This design was run with modified .lib files in place of the original ASAP7 PDK's. Gate delays, capacitances and power were changed (see the excerpt below), so these are not the results of the original ASAP7. The PDK's .lef, .gds and wire RC files are unchanged.

`src/rtl/philo_pkg.sv`:
```
// philo_pkg: shared definitions for the dining-philosophers waiter.
//   state_t        : seat state as seen by the seat-side adapter
//   left_of/right_of: ring index wrap helpers (seat n-1 is adjacent to seat 0)
//   seat_req/seat_done: seat-side mapping of state to the waiter's req/done
package philo_pkg;

  typedef enum logic [1:0] {
    THINKING = 2'd0,
    READING  = 2'd1,
    EATING   = 2'd2,
    HUNGRY   = 2'd3
  } state_t;

  function automatic int unsigned left_of(input int unsigned i, input int unsigned n);
    return (i == 0) ? n - 1 : i - 1;
  endfunction

  function automatic int unsigned right_of(input int unsigned i, input int unsigned n);
    return (i == n - 1) ? 0 : i + 1;
  endfunction

  // A hungry seat requests; leaving EATING for THINKING signals done.
  function automatic logic seat_req(input state_t cur);
    return cur == HUNGRY;
  endfunction

  function automatic logic seat_done(input state_t prev, input state_t cur);
    return (prev == EATING) && (cur == THINKING);
  endfunction

endpackage

```
`src/rtl/philo_waiter_rr_pick.sv`:
```
// rr_pick: combinational round-robin first-one finder.
//   cand  : candidate vector
//   ptr   : scan start index
//   valid : at least one candidate is set
//   idx   : first set candidate scanning ptr, ptr+1, ... (mod N)
module rr_pick #(
  parameter int unsigned N  = 16,
  parameter int unsigned PW = $clog2(N)
) (
  input  logic [N-1:0]  cand,
  input  logic [PW-1:0] ptr,
  output logic          valid,
  output logic [PW-1:0] idx
);

  logic [2*N-1:0] dbl;
  logic [N-1:0]   rot;
  logic [PW:0]    sum;

  // Shifting the doubled vector rotates the scan origin to bit 0, so the
  // lowest set bit of rot is the offset of the winner from ptr.
  always_comb begin
    dbl   = {cand, cand} >> ptr;
    rot   = dbl[N-1:0];
    valid = |rot;
    sum   = '0;
    for (int unsigned k = N; k > 0; k--) begin
      if (rot[k-1]) sum = (PW+1)'(k - 1);
    end
    sum = sum + {1'b0, ptr};
    if (sum >= (PW+1)'(N)) sum = sum - (PW+1)'(N);
    idx = sum[PW-1:0];
  end

endmodule

```
`src/rtl/philo_waiter.sv`:
```
// philo_waiter: central grant controller for an N-seat philosophers ring.
//   clock, reset_n : posedge clock, asynchronous active-low reset
//   req[N]         : seat is hungry (level)
//   done[N]        : seat finished eating (pulse, only honoured while granted)
//   grant[N]       : seat is eating (registered)
//   starve[N]      : seat wait counter at STARVE_LIMIT (registered)
//   eating_cnt     : popcount of grant (registered)
//   ptr            : round-robin scan start index
module philo_waiter
  import philo_pkg::*;
#(
  parameter  int unsigned N            = 16,
  parameter  int unsigned STARVE_LIMIT = 8,
  localparam int unsigned CW           = $clog2(STARVE_LIMIT + 1),
  localparam int unsigned PW           = $clog2(N),
  localparam int unsigned EW           = $clog2(N + 1)
) (
  input  logic          clock,
  input  logic          reset_n,
  input  logic [N-1:0]  req,
  input  logic [N-1:0]  done,
  output logic [N-1:0]  grant,
  output logic [N-1:0]  starve,
  output logic [EW-1:0] eating_cnt,
  output logic [PW-1:0] ptr
);

  logic [N-1:0]  cand;
  logic [N-1:0]  pick_oh;
  logic [N-1:0]  grant_nxt;
  logic [N-1:0]  starve_nxt;
  logic [EW-1:0] cnt_nxt;
  logic [PW-1:0] ptr_nxt;
  logic [PW-1:0] pick_idx;
  logic          pick_valid;
  logic [CW-1:0] wcnt     [N];
  logic [CW-1:0] wcnt_nxt [N];

  // Candidates use the registered grant, so a neighbour releasing this cycle
  // still blocks, and a seat releasing this cycle cannot be re-granted.
  // Neighbours of a starving seat are held off so it can eventually eat.
  always_comb begin
    cand = '0;
    for (int unsigned i = 0; i < N; i++) begin
      cand[i] = req[i] & ~grant[i]
              & ~grant[left_of(i, N)]  & ~grant[right_of(i, N)]
              & ~starve[left_of(i, N)] & ~starve[right_of(i, N)];
    end
  end

  rr_pick #(.N(N), .PW(PW)) u_pick (
    .cand  (cand),
    .ptr   (ptr),
    .valid (pick_valid),
    .idx   (pick_idx)
  );

  always_comb begin
    pick_oh = '0;
    if (pick_valid) pick_oh[pick_idx] = 1'b1;

    grant_nxt = (grant & ~done) | pick_oh;

    ptr_nxt = ptr;
    if (pick_valid) ptr_nxt = (pick_idx == PW'(N - 1)) ? '0 : pick_idx + 1'b1;

    cnt_nxt = '0;
    for (int unsigned i = 0; i < N; i++) cnt_nxt = cnt_nxt + EW'(grant_nxt[i]);

    starve_nxt = '0;
    for (int unsigned i = 0; i < N; i++) begin
      if (!req[i] || grant[i] || pick_oh[i])   wcnt_nxt[i] = '0;
      else if (wcnt[i] == CW'(STARVE_LIMIT))   wcnt_nxt[i] = wcnt[i];
      else                                     wcnt_nxt[i] = wcnt[i] + 1'b1;
      starve_nxt[i] = (wcnt_nxt[i] == CW'(STARVE_LIMIT));
    end
  end

  always_ff @(posedge clock or negedge reset_n) begin
    if (!reset_n) begin
      grant      <= '0;
      starve     <= '0;
      eating_cnt <= '0;
      ptr        <= '0;
      for (int unsigned i = 0; i < N; i++) wcnt[i] <= '0;
    end else begin
      grant      <= grant_nxt;
      starve     <= starve_nxt;
      eating_cnt <= cnt_nxt;
      ptr        <= ptr_nxt;
      for (int unsigned i = 0; i < N; i++) wcnt[i] <= wcnt_nxt[i];
    end
  end

endmodule
```
`config.mk`:
```
export PLATFORM = asap7
export DESIGN_NAME = philo_waiter
export DESIGN_NICKNAME = d
export VERILOG_FILES = /design/src/rtl/philo_pkg.sv /design/src/rtl/philo_waiter_rr_pick.sv /design/src/rtl/philo_waiter.sv
export SDC_FILE = /design/constraint.sdc
export NUM_CORES = 1
export LEC_CHECK = 0
export BUFFER_PORTS_ARGS = -buffer_cell BUFx2_ASAP7_75t_R
export CORE_MARGIN = 1
export CORE_UTILIZATION = 60
export CORNER = TC
export DETAILED_ROUTE_END_ITERATION = 10
export GPL_TIMING_DRIVEN = 1
export PLACE_DENSITY = 0.88
export SYNTH_ARGS = -nofsm -noshare
export SYNTH_HDL_FRONTEND = slang
export SYNTH_HIERARCHICAL = 1
export SYNTH_MINIMUM_KEEP_SIZE = 0
export SYNTH_SLANG_ARGS = --single-unit
export TC_NLDM_LIB_FILES = /design/modified/asap7sc7p5t_AO_RVT_TT_nldm_211120.lib /design/modified/asap7sc7p5t_INVBUF_RVT_TT_nldm_220122.lib /design/modified/asap7sc7p5t_OA_RVT_TT_nldm_211120.lib /design/modified/asap7sc7p5t_SIMPLE_RVT_TT_nldm_211120.lib /design/modified/asap7sc7p5t_SEQ_RVT_TT_nldm_220123.lib
```
`constraint.sdc`:
```
# times in ps, capacitances in fF
create_clock -name clock -period 1930 [get_ports clock]
set_input_delay 0 -clock clock [delete_from_list [all_inputs] [get_ports clock]]
set_output_delay 0 -clock clock [all_outputs]
set_load 5 [all_outputs]
```
`asap7_excerpts/config.mk`:
```
# Some lines of asap7/config.mk
# The design's config.mk overrides what is set with ?=.
export DONT_USE_CELLS          = *x1p*_ASAP7* *xp*_ASAP7*
export DONT_USE_CELLS          += SDF* ICG*
export PLACE_DENSITY ?= 0.60
export MIN_ROUTING_LAYER       ?= M2
export MIN_CLK_ROUTING_LAYER   ?= M4
export MAX_ROUTING_LAYER       ?= M7
```
`asap7_excerpts/tech.lef`:
```
# Some lines of asap7/lef/asap7_tech_1x_201209.lef
LAYER M1
  TYPE ROUTING ;
  DIRECTION VERTICAL ;
  PITCH 0.036 ;
  WIDTH 0.018 ;
END M1
LAYER M2
  TYPE ROUTING ;
  DIRECTION HORIZONTAL ;
  WIDTH 0.018 ;
  PITCH 0.045 0.036 ;
END M2
LAYER M3
  TYPE ROUTING ;
  DIRECTION VERTICAL ;
  PITCH 0.036 ;
  WIDTH 0.018 ;
END M3
LAYER M4
  TYPE ROUTING ;
  DIRECTION HORIZONTAL ;
  PITCH 0.048 ;
  WIDTH 0.024 ;
END M4
LAYER M5
  TYPE ROUTING ;
  DIRECTION VERTICAL ;
  PITCH 0.048 ;
  WIDTH 0.024 ;
END M5
LAYER M6
  TYPE ROUTING ;
  DIRECTION HORIZONTAL ;
  PITCH 0.064 ;
  WIDTH 0.032 ;
END M6
LAYER M7
  TYPE ROUTING ;
  DIRECTION VERTICAL ;
  PITCH 0.064 ;
  WIDTH 0.032 ;
  TYPE ROUTING ;
  DIRECTION VERTICAL ;
END M7
# Some lines of asap7/lef/asap7sc7p5t_28_R_1x_220121a.lef
SITE asap7sc7p5t
  CLASS CORE ;
  SIZE 0.054 BY 0.270 ;
END asap7sc7p5t
```
`asap7_excerpts/setRC.tcl`:
```
# Some lines of asap7/setRC.tcl
# Resistance in kohm and capacitance in fF, per um of wire. Final timing uses extracted values instead.
set_layer_rc -layer M2 -resistance 4.62311E-02 -capacitance 1.84542E-01
set_layer_rc -layer M3 -resistance 3.63251E-02 -capacitance 1.53955E-01
set_layer_rc -layer M4 -resistance 2.03083E-02 -capacitance 1.89434E-01
set_layer_rc -layer M5 -resistance 1.93005E-02 -capacitance 1.71593E-01
set_layer_rc -layer M6 -resistance 1.18619E-02 -capacitance 1.76146E-01
set_layer_rc -layer M7 -resistance 1.25311E-02 -capacitance 1.47030E-01
set_wire_rc -signal -resistance 3.23151E-02 -capacitance 1.73323E-01
set_wire_rc -clock -resistance 5.13971E-02 -capacitance 1.44549E-01
```
`asap7_excerpts/modified/cells.lib`:
```
/* modified .lib: these are not the original PDK's values */
/* An excerpt, not the whole library; the values are the modified ones that the flow read. Cells:
   for some kinds of gate, the type with the most total area after synthesis of run 1. Some cells of
   the worst setup path after layout of run 1 are included. Some of that path's arcs have their
   delay table, with only the index points near the path's slews and loads. Of an arc's conditions,
   only those that set its delay on the path are kept. Further tables are examples, with their first
   few index points only. All files have the units and conditions of the first. Everything else is
   left out. */
/* /design/modified/asap7sc7p5t_AO_RVT_TT_nldm_211120.lib (modified) */
library (asap7sc7p5t_AO_RVT_TT_nldm_211120) {
  delay_model : table_lookup;
  capacitive_load_unit (1,ff);
  leakage_power_unit : "1pW";
  time_unit : "1ps";
  voltage_unit : "1V";
  nom_voltage : 0.7;
  lu_table_template (delay_template_7x7_x1) {
    variable_1 : input_net_transition;
    variable_2 : total_output_net_capacitance;
  }
  cell (AO22x1_ASAP7_75t_R) {
    area : 0.13122;
    leakage_power () {
      value : 193.028;
    }
    pin (Y) {
      direction : output;
      function : "(A1 * A2) + (B1 * B2)";
    }
    pin (A1) {
      direction : input;
      capacitance : 0.500203;
    }
    pin (A2) {
      direction : input;
      capacitance : 0.547492;
    }
    pin (B1) {
      direction : input;
      capacitance : 0.531889;
    }
    pin (B2) {
      direction : input;
      capacitance : 0.567412;
    }
  }
  cell (AO33x2_ASAP7_75t_R) {
    area : 0.1458;
    pin (Y) {
      direction : output;
      function : "(A1 * A2 * A3) + (B1 * B2 * B3)";
      timing () {
        related_pin : "A2";
        timing_sense : positive_unate;
        timing_type : combinational;
        when : "(A1 * A3 * B1 * B2 * !B3)";
        cell_fall (delay_template_7x7_x1) {
          index_1 ("10, 20, 40");
          index_2 ("1.44, 2.88");
          values ( \
            "53.4241, 58.8677", \
            "56.8405, 62.2619", \
            "63.4653, 68.905" \
          );
        }
      }
    }
    pin (A1) {
      direction : input;
      capacitance : 0.660201;
    }
    pin (A2) {
      direction : input;
      capacitance : 0.574814;
    }
    pin (A3) {
      direction : input;
      capacitance : 0.619301;
    }
    pin (B1) {
      direction : input;
      capacitance : 0.704098;
    }
    pin (B2) {
      direction : input;
      capacitance : 0.62697;
    }
    pin (B3) {
      direction : input;
      capacitance : 0.655306;
    }
  }
}
/* /design/modified/asap7sc7p5t_INVBUF_RVT_TT_nldm_220122.lib (modified) */
library (asap7sc7p5t_INVBUF_RVT_TT_nldm_211120) {
  lu_table_template (delay_template_7x7_x1) {
    variable_1 : input_net_transition;
    variable_2 : total_output_net_capacitance;
  }
  power_lut_template (power_template_7x7_x1) {
    variable_1 : input_transition_time;
    variable_2 : total_output_net_capacitance;
  }
  cell (BUFx2_ASAP7_75t_R) {
    area : 0.0729;
    leakage_power () {
      value : 211.46;
    }
    pin (Y) {
      direction : output;
      function : "A";
    }
    pin (A) {
      direction : input;
      capacitance : 0.614421;
    }
  }
  cell (BUFx3_ASAP7_75t_R) {
    area : 0.08748;
    pin (Y) {
      direction : output;
      function : "A";
      timing () {
        related_pin : "A";
        timing_sense : positive_unate;
        timing_type : combinational;
        cell_rise (delay_template_7x7_x1) {
          index_1 ("10, 20, 40");
          index_2 ("11.52, 23.04");
          values ( \
            "33.503, 49.7862", \
            "36.8469, 53.136", \
            "42.6417, 58.9134" \
          );
        }
      }
    }
    pin (A) {
      direction : input;
      capacitance : 0.724028;
    }
  }
  cell (INVx1_ASAP7_75t_R) {
    area : 0.04374;
    leakage_power () {
      value : 53.7167;
    }
    pin (Y) {
      direction : output;
      function : "!A";
      timing () {
        related_pin : "A";
        timing_sense : negative_unate;
        timing_type : combinational;
        cell_fall (delay_template_7x7_x1) {
          index_1 ("20, 40, 80");
          index_2 ("0.72, 1.44, 2.88");
          values ( \
            "13.6432, 18.0553, 24.8423", \
            "17.9132, 24.0605, 33.1873", \
            "23.4326, 32.0192, 44.8154" \
          );
        }
      }
      internal_power () {
        related_pin : "A";
        rise_power (power_template_7x7_x1) {
          index_1 ("5, 10");
          index_2 ("0.72, 1.44, 2.88");
          values ( \
            "0.145891, 0.149708, 0.152287", \
            "0.139484, 0.143086, 0.144188" \
          );
        }
      }
    }
    pin (A) {
      direction : input;
      capacitance : 0.669522;
    }
  }
}
/* /design/modified/asap7sc7p5t_OA_RVT_TT_nldm_211120.lib (modified) */
library (asap7sc7p5t_OA_RVT_TT_nldm_211120) {
  lu_table_template (delay_template_7x7_x1) {
    variable_1 : input_net_transition;
    variable_2 : total_output_net_capacitance;
  }
  power_lut_template (power_template_7x7_x1) {
    variable_1 : input_transition_time;
    variable_2 : total_output_net_capacitance;
  }
  cell (OA211x2_ASAP7_75t_R) {
    area : 0.11664;
    leakage_power () {
      value : 231.331;
    }
    pin (Y) {
      direction : output;
      function : "(A1 * B * C) + (A2 * B * C)";
      timing () {
        related_pin : "C";
        timing_sense : positive_unate;
        timing_type : combinational;
        when : "(A1 * A2 * B)";
        cell_fall (delay_template_7x7_x1) {
          index_1 ("40, 80");
          index_2 ("1.44, 2.88, 5.76");
          values ( \
            "63.7107, 68.9179, 77.1732", \
            "82.0369, 87.3288, 95.5988" \
          );
        }
      }
      internal_power () {
        related_pin : "C";
        when : "(!A1 * A2 * B)";
        rise_power (power_template_7x7_x1) {
          index_1 ("5, 10");
          index_2 ("1.44, 2.88");
          values ( \
            "0.193398, 0.199751", \
            "0.191372, 0.197868" \
          );
        }
      }
    }
    pin (A1) {
      direction : input;
      capacitance : 0.434402;
    }
    pin (A2) {
      direction : input;
      capacitance : 0.460048;
    }
    pin (B) {
      direction : input;
      capacitance : 0.350493;
    }
    pin (C) {
      direction : input;
      capacitance : 0.359964;
    }
  }
}
/* /design/modified/asap7sc7p5t_SIMPLE_RVT_TT_nldm_211120.lib (modified) */
library (asap7sc7p5t_SIMPLE_RVT_TT_nldm_211120) {
  lu_table_template (delay_template_7x7_x1) {
    variable_1 : input_net_transition;
    variable_2 : total_output_net_capacitance;
  }
  cell (AND2x2_ASAP7_75t_R) {
    area : 0.08748;
    leakage_power () {
      value : 136.305;
    }
    pin (Y) {
      direction : output;
      function : "(A * B)";
      timing () {
        related_pin : "A";
        timing_sense : positive_unate;
        timing_type : combinational;
        cell_rise (delay_template_7x7_x1) {
          index_1 ("5, 10, 20");
          index_2 ("1.44, 2.88");
          values ( \
            "19.6216, 23.2398", \
            "20.8447, 24.452", \
            "23.1758, 26.7769" \
          );
        }
      }
    }
    pin (A) {
      direction : input;
      capacitance : 0.478493;
    }
    pin (B) {
      direction : input;
      capacitance : 0.521059;
    }
  }
  cell (FAx1_ASAP7_75t_R) {
    area : 0.20412;
    leakage_power () {
      value : 362.843;
    }
    pin (CON) {
      direction : output;
      function : "(!A * !B) + (!A * !CI) + (!B * !CI)";
    }
    pin (SN) {
      direction : output;
      function : "(A * B * !CI) + (A * !B * CI) + (!A * B * CI) + (!A * !B * !CI)";
      timing () {
        related_pin : "CI";
        timing_sense : non_unate;
        timing_type : combinational;
        cell_fall (delay_template_7x7_x1) {
          index_1 ("20, 40, 80, 160");
          index_2 ("1.44, 2.88, 5.76");
          values ( \
            "84.7817, 127.486, 210.862", \
            "94.4813, 137.131, 220.227", \
            "112.425, 156.879, 239.845", \
            "139.702, 190.999, 280.832" \
          );
        }
      }
    }
    pin (A) {
      direction : input;
      capacitance : 2.44813;
    }
    pin (B) {
      direction : input;
      capacitance : 2.67559;
    }
    pin (CI) {
      direction : input;
      capacitance : 2.00258;
    }
  }
  cell (NAND2x1_ASAP7_75t_R) {
    area : 0.08748;
    leakage_power () {
      value : 111.307;
    }
    pin (Y) {
      direction : output;
      function : "(!A) + (!B)";
      timing () {
        related_pin : "A";
        timing_sense : negative_unate;
        timing_type : combinational;
        cell_rise (delay_template_7x7_x1) {
          index_1 ("5, 10, 20");
          index_2 ("0.72, 1.44");
          values ( \
            "9.44316, 12.1406", \
            "11.0042, 13.7901", \
            "14.3331, 17.0666" \
          );
        }
      }
    }
    pin (A) {
      direction : input;
      capacitance : 1.0595;
    }
    pin (B) {
      direction : input;
      capacitance : 1.05965;
    }
  }
  cell (NOR2x1_ASAP7_75t_R) {
    area : 0.08748;
    leakage_power () {
      value : 159.202;
    }
    pin (Y) {
      direction : output;
      function : "(!A * !B)";
      timing () {
        related_pin : "A";
        timing_sense : negative_unate;
        timing_type : combinational;
        cell_fall (delay_template_7x7_x1) {
          index_1 ("40, 80");
          index_2 ("1.44, 2.88, 5.76");
          values ( \
            "33.8644, 43.2201, 58.1883", \
            "45.2891, 58.2095, 78.2828" \
          );
        }
      }
    }
    pin (A) {
      direction : input;
      capacitance : 1.08147;
    }
    pin (B) {
      direction : input;
      capacitance : 1.09855;
    }
  }
  cell (OR3x1_ASAP7_75t_R) {
    area : 0.08748;
    leakage_power () {
      value : 138.301;
    }
    pin (Y) {
      direction : output;
      function : "(A) + (B) + (C)";
    }
    pin (A) {
      direction : input;
      capacitance : 0.757132;
    }
    pin (B) {
      direction : input;
      capacitance : 0.707919;
    }
    pin (C) {
      direction : input;
      capacitance : 0.708285;
    }
  }
  cell (OR4x1_ASAP7_75t_R) {
    area : 0.10206;
    pin (Y) {
      direction : output;
      function : "(A) + (B) + (C) + (D)";
      timing () {
        related_pin : "D";
        timing_sense : positive_unate;
        timing_type : combinational;
        cell_fall (delay_template_7x7_x1) {
          index_1 ("5, 10, 20");
          index_2 ("0.72, 1.44, 2.88");
          values ( \
            "39.2412, 43.5969, 50.6578", \
            "40.3225, 44.6648, 51.7245", \
            "42.3174, 46.6821, 53.7411" \
          );
        }
      }
    }
    pin (A) {
      direction : input;
      capacitance : 0.763104;
    }
    pin (B) {
      direction : input;
      capacitance : 0.706374;
    }
    pin (C) {
      direction : input;
      capacitance : 0.701155;
    }
    pin (D) {
      direction : input;
      capacitance : 0.726057;
    }
  }
  cell (TIEHIx1_ASAP7_75t_R) {
    area : 0.04374;
    leakage_power () {
      value : 0.955748;
    }
    pin (H) {
      direction : output;
      function : "1";
    }
  }
  cell (XOR2x2_ASAP7_75t_R) {
    area : 0.16038;
    leakage_power () {
      value : 445.089;
    }
    pin (Y) {
      direction : output;
      function : "(A * !B) + (!A * B)";
      timing () {
        related_pin : "A";
        timing_sense : positive_unate;
        timing_type : combinational;
        when : "!B";
        cell_rise (delay_template_7x7_x1) {
          index_1 ("5, 10");
          index_2 ("1.44, 2.88, 5.76");
          values ( \
            "29.7885, 34.8405, 43.4988", \
            "31.3485, 36.397, 45.0552" \
          );
        }
      }
    }
    pin (A) {
      direction : input;
      capacitance : 0.930045;
    }
    pin (B) {
      direction : input;
      capacitance : 0.981751;
    }
  }
}
/* /design/modified/asap7sc7p5t_SEQ_RVT_TT_nldm_220123.lib (modified) */
library (asap7sc7p5t_SEQ_RVT_TT_nldm_220123) {
  lu_table_template (delay_template_7x7) {
    variable_1 : input_net_transition;
    variable_2 : total_output_net_capacitance;
  }
  power_lut_template (passive_power_template_7x1) {
    variable_1 : input_transition_time;
  }
  cell (DFFASRHQNx1_ASAP7_75t_R) {
    area : 0.37908;
    leakage_power () {
      value : 265.471;
    }
    pin (QN) {
      direction : output;
      function : "IQN";
      timing () {
        related_pin : "CLK";
        timing_sense : non_unate;
        timing_type : rising_edge;
        cell_fall (delay_template_7x7) {
          index_1 ("10, 20, 40");
          index_2 ("1.44, 2.88");
          values ( \
            "93.9769, 108.244", \
            "99.2505, 113.521", \
            "108.145, 122.419" \
          );
        }
      }
    }
    pin (CLK) {
      direction : input;
      capacitance : 0.449012;
      internal_power () {
        when : "(!D * !RESETN * !SETN * !QN)";
        rise_power (passive_power_template_7x1) {
          index_1 ("5, 10");
          values ( \
            "0.280365, 0.277313" \
          );
        }
      }
    }
    pin (D) {
      direction : input;
      capacitance : 0.544829;
    }
    pin (RESETN) {
      direction : input;
      capacitance : 0.717596;
    }
    pin (SETN) {
      direction : input;
      capacitance : 1.04707;
    }
    ff (IQN,IQNN) {
      clear : "!SETN";
      clocked_on : "CLK";
      next_state : "!D";
      preset : "!RESETN";
    }
  }
}
```
(results with the modified .lib)
# After elaboration in Yosys (flattened, before gate mapping)
# Index checks and enable logic that the tools add are counted.
# op_classes
addsub	34
n_lt_le_gt_ge	3
eq_ne	33
shifts	1
n_mux	53
bitwise	115
n_reduce_logical	50
# op_table
cell	count
$mux 4	50
$eq 4x4->1 const B	33
$and 1x1->1	80
$add 4x1->4 const B	17
$add 5x1->5	11
$logic_or 1x1->1	32
$not 1->1	32
$shr 32x4->16	1
$and 16x16->16	1
$logic_not 1->1	16
$mux 16	1
$not 16->16	1
$or 16x16->16	1
$reduce_or 16->1	1
$add 4x1->5	1
$add 4x4->5	1
$ge 5x5->1 const B	1
$lt 4x5->1 const B	1
$add 3x1->4	1
$demux 1 s4	1
$ge 4x1->1 const B	1
$sub 4x1->4 const B	1
$add 2x1->3	1
$add 1x1->2	1
other kinds (2)	2
# word_totals
regBits	105
in_bits	34
out_inout_bits	41
elab_cells	309

# Logic depth before layout (Yosys ltp)
# Gate-level depths: netlist of run 1.
# logic_depth
ltp_word	47
mapped_depth	31
mapped_depth_nobuf	30

# Modules after synthesis
# The synthesis of run 1 kept the hierarchy.
# modules_own_cells
mod	instances	cells_per_inst	area_each_um2	seq_area_each_um2
philo_waiter	1	509	78.484	39.803
rr_pick	1	222	24.626	0.000

# Worst setup path before layout of run 1
# No wires, ideal clock.
# synth_timing
path_type	register to register
startpoint	reg ptr[3]
endpoint	reg eating_cnt[3]
setup_time_ps	37.9
t_arrival_ps	1674.8
t_required_ps	1892.1
path_slack_ps	217.3
path_stages_with_launch	27
path_buffers	1
period_less_slack_ps	1712.7
cell_sequence	DFFASRHQNx1 -> INVx1 -> INVx2 -> BUFx2 -> OA211x2 -> AOI211x1 -> NOR2x1 -> OA211x2 -> OA31x2 -> OA211x2 -> OA31x2 -> OR2x2 -> FAx1 -> OR3x2 -> OAI22x1 -> FAx1 -> INVx1 -> FAx1 -> INVx1 -> FAx1 -> INVx1 -> FAx1 -> OR4x1 -> OR4x1 -> AO33x2 -> OAI21x1 -> AO221x2
# synth_between
elab_chain_len	41
word_cells_on_any_way	44
classes_between	add/sub: 17; order compare: 3; shift: 1; mux: 20; bitwise: 1; reduce/logical: 2
# synth_lines
item	line	rtl
start, declared	philo_waiter.sv:25	output logic [PW-1:0] ptr
start signal, assigned	philo_waiter.sv:90	ptr <= ptr_nxt;
$shr 32x4->16	philo_waiter_rr_pick.sv:23	dbl = {cand, cand} >> ptr;
$mux 4 (16 in a row)	philo_waiter_rr_pick.sv:28	if (rot[k-1]) sum = (PW+1)'(k - 1);
$add 4x4->5 *	philo_waiter_rr_pick.sv:30	sum = sum + {1'b0, ptr};
$sub 4x1->4 / $ge 5x5->1 (equally long branches)	philo_waiter_rr_pick.sv:31	if (sum >= (PW+1)'(N)) sum = sum - (PW+1)'(N);
$mux 4 *	philo_waiter_rr_pick.sv:31	
net pick_idx[1]	philo_waiter.sv:34	logic [PW-1:0] pick_idx;
$lt 4x5->1 (implied by the code) / $ge 4x1->1 (equally long branches)	philo_waiter.sv:60	if (pick_valid) pick_oh[pick_idx] = 1'b1;
$logic_and 1x1->1 (implied by the code)	philo_waiter.sv:60	
[... 3 more ...]	-	
$or 16x16->16 *	philo_waiter.sv:62	grant_nxt = (grant & ~done) | pick_oh;
net grant_nxt[1]	philo_waiter.sv:30	logic [N-1:0] grant_nxt;
$add 1x1->2 *	philo_waiter.sv:68	for (int unsigned i = 0; i < N; i++) cnt_nxt = cnt_nxt + EW'(grant_nxt[i]);
$add 2x1->3 *	philo_waiter.sv:68	
$add 3x1->4 *	philo_waiter.sv:68	
$add 4x1->5 *	philo_waiter.sv:68	
$add 5x1->5 * (11 in a row)	philo_waiter.sv:68	
net cnt_nxt[3]	philo_waiter.sv:32	logic [EW-1:0] cnt_nxt;
end signal, assigned	philo_waiter.sv:89	eating_cnt <= cnt_nxt;
end, declared	philo_waiter.sv:24	output logic [EW-1:0] eating_cnt,
# The timed path passes the listed nets; every way through them passes the cells marked *.
# A chain may end at the register's enable or synchronous reset.

# Worst setup path after layout of run 1
# layout_timing
startpoint	reg ptr[3]
endpoint	reg eating_cnt[3]
# layout_between
word_cells_on_any_way	44
classes_between	add/sub: 17; order compare: 3; shift: 1; mux: 20; bitwise: 1; reduce/logical: 2
# layout_lines
item	line
$shr 32x4->16	philo_waiter_rr_pick.sv:23
$mux 4 (16 in a row)	philo_waiter_rr_pick.sv:28
$add 4x4->5 *	philo_waiter_rr_pick.sv:30
$sub 4x1->4 / $ge 5x5->1 (equally long branches)	philo_waiter_rr_pick.sv:31
$mux 4 *	philo_waiter_rr_pick.sv:31
net pick_idx[2]	philo_waiter.sv:34
$lt 4x5->1 (implied by the code) / $ge 4x1->1 (equally long branches)	philo_waiter.sv:60
$logic_and 1x1->1 (implied by the code)	philo_waiter.sv:60
$mux 1 (implied by the code)	philo_waiter.sv:60
$demux 1 s4 *	philo_waiter.sv:60
$mux 16 *	philo_waiter.sv:60
$or 16x16->16 *	philo_waiter.sv:62
net grant_nxt[3]	philo_waiter.sv:30
$add 3x1->4 *	philo_waiter.sv:68
$add 4x1->5 *	philo_waiter.sv:68
$add 5x1->5 * (11 in a row)	philo_waiter.sv:68
net cnt_nxt[3]	philo_waiter.sv:32
# Marked as above.

# Use of the excerpt's cells after synthesis of run 1
# synth_cells_by_type
cell	count	area_um2
DFFASRHQNx1	105	39.803
OA211x2	48	5.599
INVx1	92	4.024
AND2x2	44	3.849
NAND2x1	44	3.849
OR3x1	35	3.062
XOR2x2	18	2.887
NOR2x1	28	2.449
FAx1	11	2.245
AO22x1	15	1.968
BUFx2	17	1.239
BUFx3	8	0.700
OR4x1	5	0.510
AO33x2	1	0.146
TIEHIx1	1	0.044
types not in the excerpt (32)	259	30.735
all cells	731	103.110

# Cell delays on the worst setup path of the routed design of run 1
# Loads are pin plus wire capacitance. Wire resistance can move a delay away from a plain table lookup.
# layout_launch
path_type	register to register
launch_clk_at_ps	75.0
# layout_arcs
cell	pins	edge_in_out	wire_delay_in_ps	input_transition_ps	fanout	load_fF	arc_delay_ps	t_out_ps
DFFASRHQNx1	CLK to QN	rise to fall	0.0	34.6	2	2.13	112.5	187.5
INVx1	A to Y	fall to rise	0.2	52.5	1	0.74	23.7	211.4
BUFx3	A to Y	rise to rise	0.0	26.2	18	16.24	43.9	255.3
INVx2	A to Y	rise to fall	2.4	58.6	16	10.29	50.1	307.8
OA211x2	B to Y	fall to fall	0.3	67.7	3	3.51	80.3	388.5
NOR3x1	C to Y	fall to rise	0.2	29.8	3	2.55	38.7	427.3
NOR2x1	A to Y	rise to fall	0.1	64.8	2	1.45	41.0	468.5
OA211x2	C to Y	fall to fall	0.1	44.1	1	0.86	63.5	532.0
OA31x2	A2 to Y	fall to fall	0.1	18.2	1	0.54	31.9	564.0
OA211x2	A2 to Y	fall to fall	0.0	13.1	1	0.84	41.1	605.1
OA31x2	A1 to Y	fall to fall	0.1	17.2	4	4.49	42.5	647.7
OR2x2	B to Y	fall to fall	1.5	32.7	1	2.21	35.2	684.4
[... 8 more ...]	-	-	-	-	-	-	-	-
INVx1	A to Y	rise to fall	0.1	63.1	1	2.75	38.8	1091.3
FAx1	B to CON	fall to rise	0.2	44.7	2	3.78	88.9	1180.4
FAx1	CON to SN	rise to fall	0.0	136.4	1	0.74	44.9	1225.3
INVx1	A to Y	fall to rise	0.1	59.0	1	2.74	43.6	1268.9
FAx1	B to SN	rise to fall	0.2	51.6	1	0.71	77.9	1347.0
INVx1	A to Y	fall to rise	0.0	52.8	1	2.11	36.4	1383.5
FAx1	CI to SN	rise to fall	0.2	43.4	6	4.97	198.2	1581.9
OR4x1	C to Y	fall to fall	0.3	228.0	1	0.82	69.2	1651.4
OR4x1	D to Y	fall to fall	0.1	19.5	1	0.63	41.7	1693.1
AO33x2	A2 to Y	fall to fall	0.0	14.7	2	1.84	56.5	1749.7
OAI21x1	B to Y	fall to rise	0.1	26.1	1	0.73	14.2	1764.0
AO221x2	A1 to Y	rise to rise	0.1	51.1	1	0.61	55.8	1819.8
# layout_path_end
t_arrival_ps	1819.9
t_required_ps	1979.8
path_slack_ps	159.9

(results with the modified .lib)
==> metrics, run 1 <==
R2R Path Start ptr[3]$_DFFE_PN0P_; largest net degree at the start of global routing 67; # rows 48; CP Max Fanout 18; worst rel slew slack 0.270; DR WL M3 1.33 mm; vias in the first global route 7703; GR Overflow Total 0; outcome complete, no violations; M3 GRT Util 0.288; clock latency on the worst-skew pair 76 ps; final WL 2.44 mm; flop2flop setup slack 160 ps; Worst Tran Pin Value 234 ps; clock skew 6.37 ps; die outline height 15.1 um; CP startpoint kind flop; Area growth, synth to finish 19.9%; Root Driver BUFx4; # port buffers 74; CTS tree built; WL M2 742 um; Max Root-Sink Buffers 2; first-pass GRT wire length 3.81 mm; Max Cap Viol 0; critical path's largest stage delay 198 ps; synthesized area per cell 0.141 um^2; via/cell ratio 7.72; Arr. time, crit path 1820 ps; share of layout cells above drive strength 1 0.413; Num CTS Buffers 9; Netlist Area Pre-Place 103 um^2; M4 Usage GRT 0.0246; FF-to-FF path depth 29; CP max-delay cell FAx1; Nets 1051; M4 wire length 274 um; Hold Slack 3.14 ps; # fillers 711; H-tree Lvls 3; most used routing layer in global routing M3; WS Path Type reg -> reg; multi-input combinational cell area 55.6 um^2; Seq cells post-synth 105; Iter 0 DRT Violations 275; Hold Vio Cnt, Final 0; max frequency 565 MHz; routed len/inst 2.20 um; core area 169 um^2; Ports 75; library cells used by synthesis 47; register area share after synthesis 0.386; Setup Buffers After CTS 0; antenna viol nets, final 0; Max Slew Vio Count 0; synth warn 33; Pre-antenna DRT Iters 6; Crit. Startpoint ptr[3]$_DFFE_PN0P_; Starting Density 0.609; dpl hpwl 1.68 mm; min Tclk post-route 1770 ps; Reg clk slew, reported paths 35 ps; RR Endpoint eating_cnt[3]$_DFF_PN0_; RSZ-0062 raised after global routing no; register area 39.8 um^2; RePlAce Congestion 0.618; Setup crit end kind flop; Final setup viols 0; Overall Global Routing Usage 0.130; Synth Instances 731; die area 228 um^2; Tcrit/Tclk final 0.917; Hold Crit Class in -> reg; die width 15.1 um; detailed-route DRC error count 0; most used cell, CP FAx1; critical path data required time 1980 ps; routed via count 8543; Critical Path Sink eating_cnt[3]$_DFF_PN0_; clock net sink count 105; TNS Setup 0 ps; # diodes 0; GRT M2 Usage 0.276
==> registers in the layout, indices dropped and copies added (netlist names) <==
register / cells
ptr: 4
wcnt: 64
grant: 16
starve: 16
eating_cnt: 5
==> cell type report <==
cell class                      instances  area share
Clock buffer                           12      0.0121
Clock inverter                          4     0.00660
Inverter                               97      0.0357
Multi-Input combinational cell        496       0.450
Sequential cell                       105       0.322
Tap cell                               96      0.0226
Tie cell                              105      0.0372
Timing Repair Buffer                  192       0.114
==> per-stage QoR <==
step / setup WS (ps) / instance area, um^2 / util / instances
after floorplan: 217 / 108 / - / 835
after global placement: 215 / 113 / 0.668 / 980
after CTS: 181 / 123 / 0.729 / 1105
after global routing: 105 / 124 / 0.730 / 1107
final: 160 / 124 / 0.730 / 1107
after detailed placement: 186 / 113 / 0.668 / 980
==> synth_stat cells (all sizes together) <==
cell type	n	area share
AND2	44	0.037
AND3	36	0.031
AND4	24	0.024
AND5	10	0.011
AO21	3	0.0025
AO211	2	0.0045
AO22	15	0.019
AO221	3	0.0044
AO31	1	0.0023
AO32	5	0.0057
AO33	1	0.0014
AOI21	4	0.0045
AOI211	10	0.017
AOI22	3	0.0042
BUF	32	0.032
DFFASRHQN	105	0.39
FA	11	0.022
INV	97	0.043
NAND2	45	0.039
NOR2	28	0.024
NOR3	8	0.014
OA21	52	0.051
OA211	48	0.054
OA222	1	0.0017
OA31	4	0.0085
OAI21	36	0.041
OAI22	10	0.014
OR2	16	0.014
OR3	38	0.033
OR4	5	0.0049
OR5	5	0.0057
TIEHI	1	0.00042
XNOR2	10	0.016
XOR2	18	0.028
==> per-layer routing <==
metal	part of all wire	vias to the layer above
M7	0	-
M6	0	0
M5	0.037	0
M4	0.11	109
M3	0.55	769
M2	0.30	4680
M1	-	2985
==> placed cells by master, fill, tap and decap left out, types with 4 or more instances in the layout <==
| master | count |
|---|---|
| AND2x2 | 44 |
| AND3x1 | 34 |
| AND4x1 | 24 |
| AND5x1 | 10 |
| AO22x1 | 15 |
| AO32x1 | 5 |
| AOI211x1 | 10 |
| AOI21x1 | 4 |
| BUFx2 | 184 |
| BUFx3 | 8 |
| BUFx4 | 9 |
| DFFASRHQNx1 | 105 |
| FAx1 | 11 |
| INVx1 | 91 |
| INVx2 | 5 |
| NAND2x1 | 44 |
| NOR2x1 | 28 |
| NOR3x1 | 7 |
| OA211x2 | 48 |
| OA21x2 | 52 |
| OA31x2 | 4 |
| OAI21x1 | 36 |
| OAI22x1 | 10 |
| OR2x2 | 15 |
| OR3x1 | 35 |
| OR4x1 | 5 |
| OR5x1 | 5 |
| TIEHIx1 | 105 |
| XNOR2x2 | 9 |
| XOR2x2 | 18 |
==> timing repair <==
action,4_1_cts,5_1_grt
hold endpoints to repair,126,2
resized for setup,0,0
hold buffers,109,2
==> critical path: cells and delay by family, from the launching register on <==
kind	cells	cell delay, ps
buffers and inverters	6	236
XOR/XNOR	2	113
AND/OR/NAND/NOR	7	299
flip-flops	1	113
adder cells (fa/ha/maj)	5	569
AO/OA/AOI/OAI	9	405
==> logic make-up after synthesis <==
kind of cell,share of synthesized area
AO/OA/AOI/OAI,0.236
adder cells (fa/ha/maj),0.0218
other,0.000424
flip-flops,0.386
XOR/XNOR,0.0437
AND/OR/NAND/NOR,0.237
buffers and inverters,0.0745
==> worst min path at each step <==
| stage | endpoint | from | cells after the start | slack [ps] |
|---|---|---|---|---|
| detailed placement | wcnt[17]$_DFF_PN0_ | reset_n | 1 | 0.5 |
| global route | wcnt[38]$_DFF_PN0_ | req[6] | 4 | 0.9 |
| finish | grant[2]$_DFF_PN0_ | done[2] | 6 | 3 |
| floorplan | eating_cnt[0]$_DFF_PN0_ | reset_n | 0 | -33 |
| CTS | grant[3]$_DFF_PN0_ | done[3] | 6 | 0.1 |
| global placement | wcnt[17]$_DFF_PN0_ | reset_n | 1 | 2 |
Power of run 1 is not shown: default switching activity piles up to over one toggle a cycle in this logic, so the estimate is an artifact.
==> inputs of run 2 (changes only) <==
CORE_ASPECT_RATIO = 1.1   (was unset)
SLEW_MARGIN = 20   (was unset)
(results with the modified .lib)
==> metrics, run 2 (synthesized netlist as in run 1, its figures left out) <==
Nets 1056; Tcrit/Tclk final 0.926; detailed-route DRC error count 0; GR Overflow Total 0; Worst Hold Depth 6; Iter 0 DRT Violations 270; CP startpoint kind flop; WS Path Type reg -> reg; first-pass GRT wire length 3.63 mm; antenna viol nets, final 0; H-tree Lvls 3; Max Root-Sink Buffers 2; RSZ-0062 raised after global routing no; final core utilization 0.743; largest net degree at the start of global routing 74; # rows 50; Reg clk slew, reported paths 36 ps; largest registers wcnt x64, grant x16, starve x16; Hold Crit Class in -> reg; most common cell after layout, fill and taps aside BUFx2; # diodes 0; worst path bufs/invs 5; Final setup viols 0; die area 228 um^2; end of the worst hold path grant[10]$_DFF_PN0_; max reg flops 64; share of layout cells above drive strength 1 0.416; dpl hpwl 1.62 mm; critical path data required time 1980 ps; clock net sink count 105; die outline height 15.7 um; Max Cap Viol 0; # fillers 749; Arr. time, crit path 1837 ps; most used cell, CP FAx1; Root Driver BUFx4; Hold Vio Cnt, Final 0; vias in the first global route 7490; clock latency on the worst-skew pair 76 ps; HP Start done[10]; RePlAce Congestion 0.605; Area growth, synth to finish 20.8%; clock skew 6.68 ps; min Tclk post-route 1787 ps; Ports 75; TNS Setup 0 ps; via/cell ratio 7.62; critical path's largest stage delay 193 ps; Crit. Startpoint ptr[1]$_DFFE_PN0P_; max frequency 560 MHz; Pre-antenna DRT Iters 4; CP Max Fanout 15; routed via count 8504; die width 14.5 um; Biggest register wcnt; FF-to-FF path depth 28; CTS tree built; worst rel slew slack 0.288; routed len/inst 2.12 um; RR Endpoint eating_cnt[3]$_DFF_PN0_; commonest cells after routing, fill and taps aside BUFx2, DFFASRHQNx1, TIEHIx1; Overall Global Routing Usage 0.123; CP max-delay cell FAx1; flop2flop setup slack 143 ps; Setup crit end kind flop; # port buffers 74; Crit path max-delay family adder cells; outcome complete, no violations; Max Slew Vio Count 0; final WL 2.37 mm; core area 168 um^2; # resized after CTS 0; Starting Density 0.615; Setup Buffers After CTS 0; Worst Tran Pin Value 228 ps; R2R Path Start ptr[1]$_DFFE_PN0P_; Num CTS Buffers 9; Worst path depth 28
==> run 2: cell types whose count changed in the layout (fill, tap and decap cells not counted), sizes merged <==
cell,delta
BUF,+5
CKINVDC,-1
INV,+1
==> run 2: worst reg2reg max path, delay by kind of cell (launching register included) <==
family	cells	stage delay (ps)
adders and majority gates	5	560
AOI/OAI and AO/OA	9	365
and+or+nand+nor	7	320
buffers and inverters	5	287
xor gates and xnor gates	2	131
DFF	1	99
==> run 2: layer usage <==
metal,wire (um),global-route usage
M2,735,0.267
M3,1240,0.261
M4,272,0.0262
M5,118,0.0490
M6,0,0
M7,3,0
==> run 2: how the worst max path moves through the flow <==
stage	to	slack [ps]
global route	eating_cnt[3]$_DFF_PN0_	81
global placement	eating_cnt[3]$_DFF_PN0_	194
floorplan	eating_cnt[3]$_DFF_PN0_	217
finish	eating_cnt[3]$_DFF_PN0_	143
CTS	eating_cnt[3]$_DFF_PN0_	162
detailed placement	eating_cnt[3]$_DFF_PN0_	168
==> run 2: area by class of cell <==
type | instances | area, um^2 | share of cell area
multi-input cells | 496 | 55.6 | 0.446
flip-flops and latches | 105 | 39.8 | 0.320
repair buffers | 197 | 15.0 | 0.120
tie cells | 105 | 4.59 | 0.0369
inverters | 97 | 4.42 | 0.0355
well taps | 100 | 2.92 | 0.0234
clock buffers | 12 | 1.59 | 0.0128
clock inverters | 4 | 0.671 | 0.00539
==> run 2: repair_timing <==
action | CTS | global route
endpoints found under the hold margin | 119 | 7
endpoints found under the setup margin | 0 | 0
hold buffers | 109 | 5
==> run 2: through the flow <==
stage	setup slack, ps	hold WS, ps	area [um^2]	instances
detailed placement	168	-1.35	113	984
floorplan	217	-33.2	108	835
global route	81.4	0.644	125	1116
CTS	162	0.00348	124	1109
finish	143	1.78	125	1116
global placement	194	-0.555	113	984
Power of run 2 is left out for the same reason.
==> inputs of run 3 (changes only) <==
BUFFER_PORTS_ARGS = -buffer_cell BUFx4_ASAP7_75t_R   (was -buffer_cell BUFx2_ASAP7_75t_R)
CORE_UTILIZATION = 62   (was 60)
CTS_BUF_LIST = BUFx2_ASAP7_75t_R BUFx4_ASAP7_75t_R BUFx8_ASAP7_75t_R   (was unset)
PLACE_DENSITY = 0.9   (was 0.88)
SETUP_SLACK_MARGIN = 50.0   (was unset)
(results with the modified .lib)
==> metrics, run 3 (synthesized netlist as in run 1, its figures left out) <==
outcome complete, no violations; dpl hpwl 1.65 mm; FF-to-FF path depth 29; first-pass GRT wire length 3.69 mm; placed instance area 115 um^2; die outline height 15.5 um; TNS Setup 0 ps; max frequency 554 MHz; Worst Hold Depth 4; Tcrit/Tclk final 0.936; Final Instance Area 125 um^2; Num CTS Buffers 9; Worst path depth 29; Starting Density 0.636; Place WS 179 ps; Crit. Startpoint ptr[3]$_DFFE_PN0P_; Hold Vio Cnt, Final 0; Final Worst Setup Slack 123 ps; Pre-antenna DRT Iters 4; Max Root-Sink Buffers 2; Crit path max-delay family adder cells; largest net degree at the start of global routing 75; # diodes 0; GR Overflow Total 0; CTS tree built; CP Max Fanout 18; Nets 1042; antenna viol nets, final 0; placed cell count 982; Ports 75; worst rel slew slack 0.218; Iter 0 DRT Violations 241; critical path's largest stage delay 210 ps; Biggest register wcnt; Worst Tran Pin Value 250 ps; commonest cells after routing, fill and taps aside DFFASRHQNx1, TIEHIx1, BUFx2; final WL 2.34 mm; min Tclk post-route 1807 ps; share of layout cells above drive strength 1 0.408; WS Path Type reg -> reg; RSZ-0062 raised after global routing no; Root Driver BUFx4; clock latency on the worst-skew pair 77 ps; core area 162 um^2; vias in the first global route 7473; flop2flop setup slack 123 ps; CP max-delay cell FAx1; # fillers 682; Area growth, synth to finish 21.5%; die area 222 um^2; clock skew 6.84 ps; critical path data required time 1980 ps; routed len/inst 2.13 um; max reg flops 64; Max Cap Viol 0; via/cell ratio 7.45; R2R Path Start ptr[3]$_DFFE_PN0P_; fin cells 1099; clock net sink count 105; Arr. time, crit path 1857 ps; Hold Crit Class in -> reg; Setup crit end kind flop; Final setup viols 0; RePlAce Congestion 0.598; routed via count 8193; Max Slew Vio Count 0; Critical Path Sink eating_cnt[3]$_DFF_PN0_; detailed-route DRC error count 0; worst path bufs/invs 7; die width 14.3 um; # rows 49; RR Endpoint eating_cnt[3]$_DFF_PN0_; # port buffers 74; H-tree Lvls 3; CP startpoint kind flop; Overall Global Routing Usage 0.128; largest registers wcnt x64, grant x16, starve x16; Reg clk slew, reported paths 36 ps
## run 3: cell types whose count changed in the layout (fill, tap and decap cells not counted), sizes merged
cell,previous run,this run
CKINVDC,1,2
BUF,209,192
INV,100,101
## run 3: worst min-delay path, stage by stage
cell and delay, ps:
BUFx2 16, BUFx4 27, OA211x2 50, AND3x1 19
## run 3: area by class of cell
class                           count  area (um^2)  share of cell area
Clock buffer                        9        0.919             0.00733
Multi-Input combinational cell    496         55.6               0.444
Tie cell                          105         4.59              0.0367
Tap cell                           98         2.86              0.0228
Inverter                           97         4.42              0.0353
Clock inverter                      6         1.01             0.00803
Sequential cell                   105         39.8               0.318
Timing Repair Buffer              183         16.1               0.128
## run 3: how the worst min path moves through the flow
| stage | start | end | slack, ps |
|---|---|---|---|
| detailed placement | reset_n | wcnt[41]$_DFF_PN0_ | 3 |
| global placement | reset_n | wcnt[41]$_DFF_PN0_ | 3 |
| floorplan | reset_n | eating_cnt[0]$_DFF_PN0_ | -33 |
| CTS | req[11] | wcnt[18]$_DFF_PN0_ | 0.7 |
| finish | req[9] | wcnt[26]$_DFF_PN0_ | 2 |
| global route | req[3] | wcnt[49]$_DFF_PN0_ | 0.3 |
## run 3: stage by stage
| step | utilization | hold WS, ps |
|---|---|---|
| after floorplan | - | -33.2 |
| after global placement | 0.712 | 3.13 |
| after detailed placement | 0.712 | 3.21 |
| after CTS | 0.767 | 0.678 |
| after global routing | 0.772 | 0.330 |
| final | 0.772 | 1.97 |
## run 3: per-layer routing
layer  share of wire  vias up  routed length, um  track usage
M7                 0        -                  0            0
M6                 0        0                  0            0
M5             0.045        0                106       0.0420
M4              0.12      105                281       0.0315
M3              0.53      708               1250        0.279
M2              0.30     4415                700        0.271
M1                 -     2965                  -            -
## run 3: timing repair
item / 4_1_cts / 5_1_grt
hold buffers: 97 / 3
setup buffers: 0 / 0
hold endpoints to repair: 118 / 13
gates resized for setup: 0 / 0
Power of run 3 is left out for the same reason.
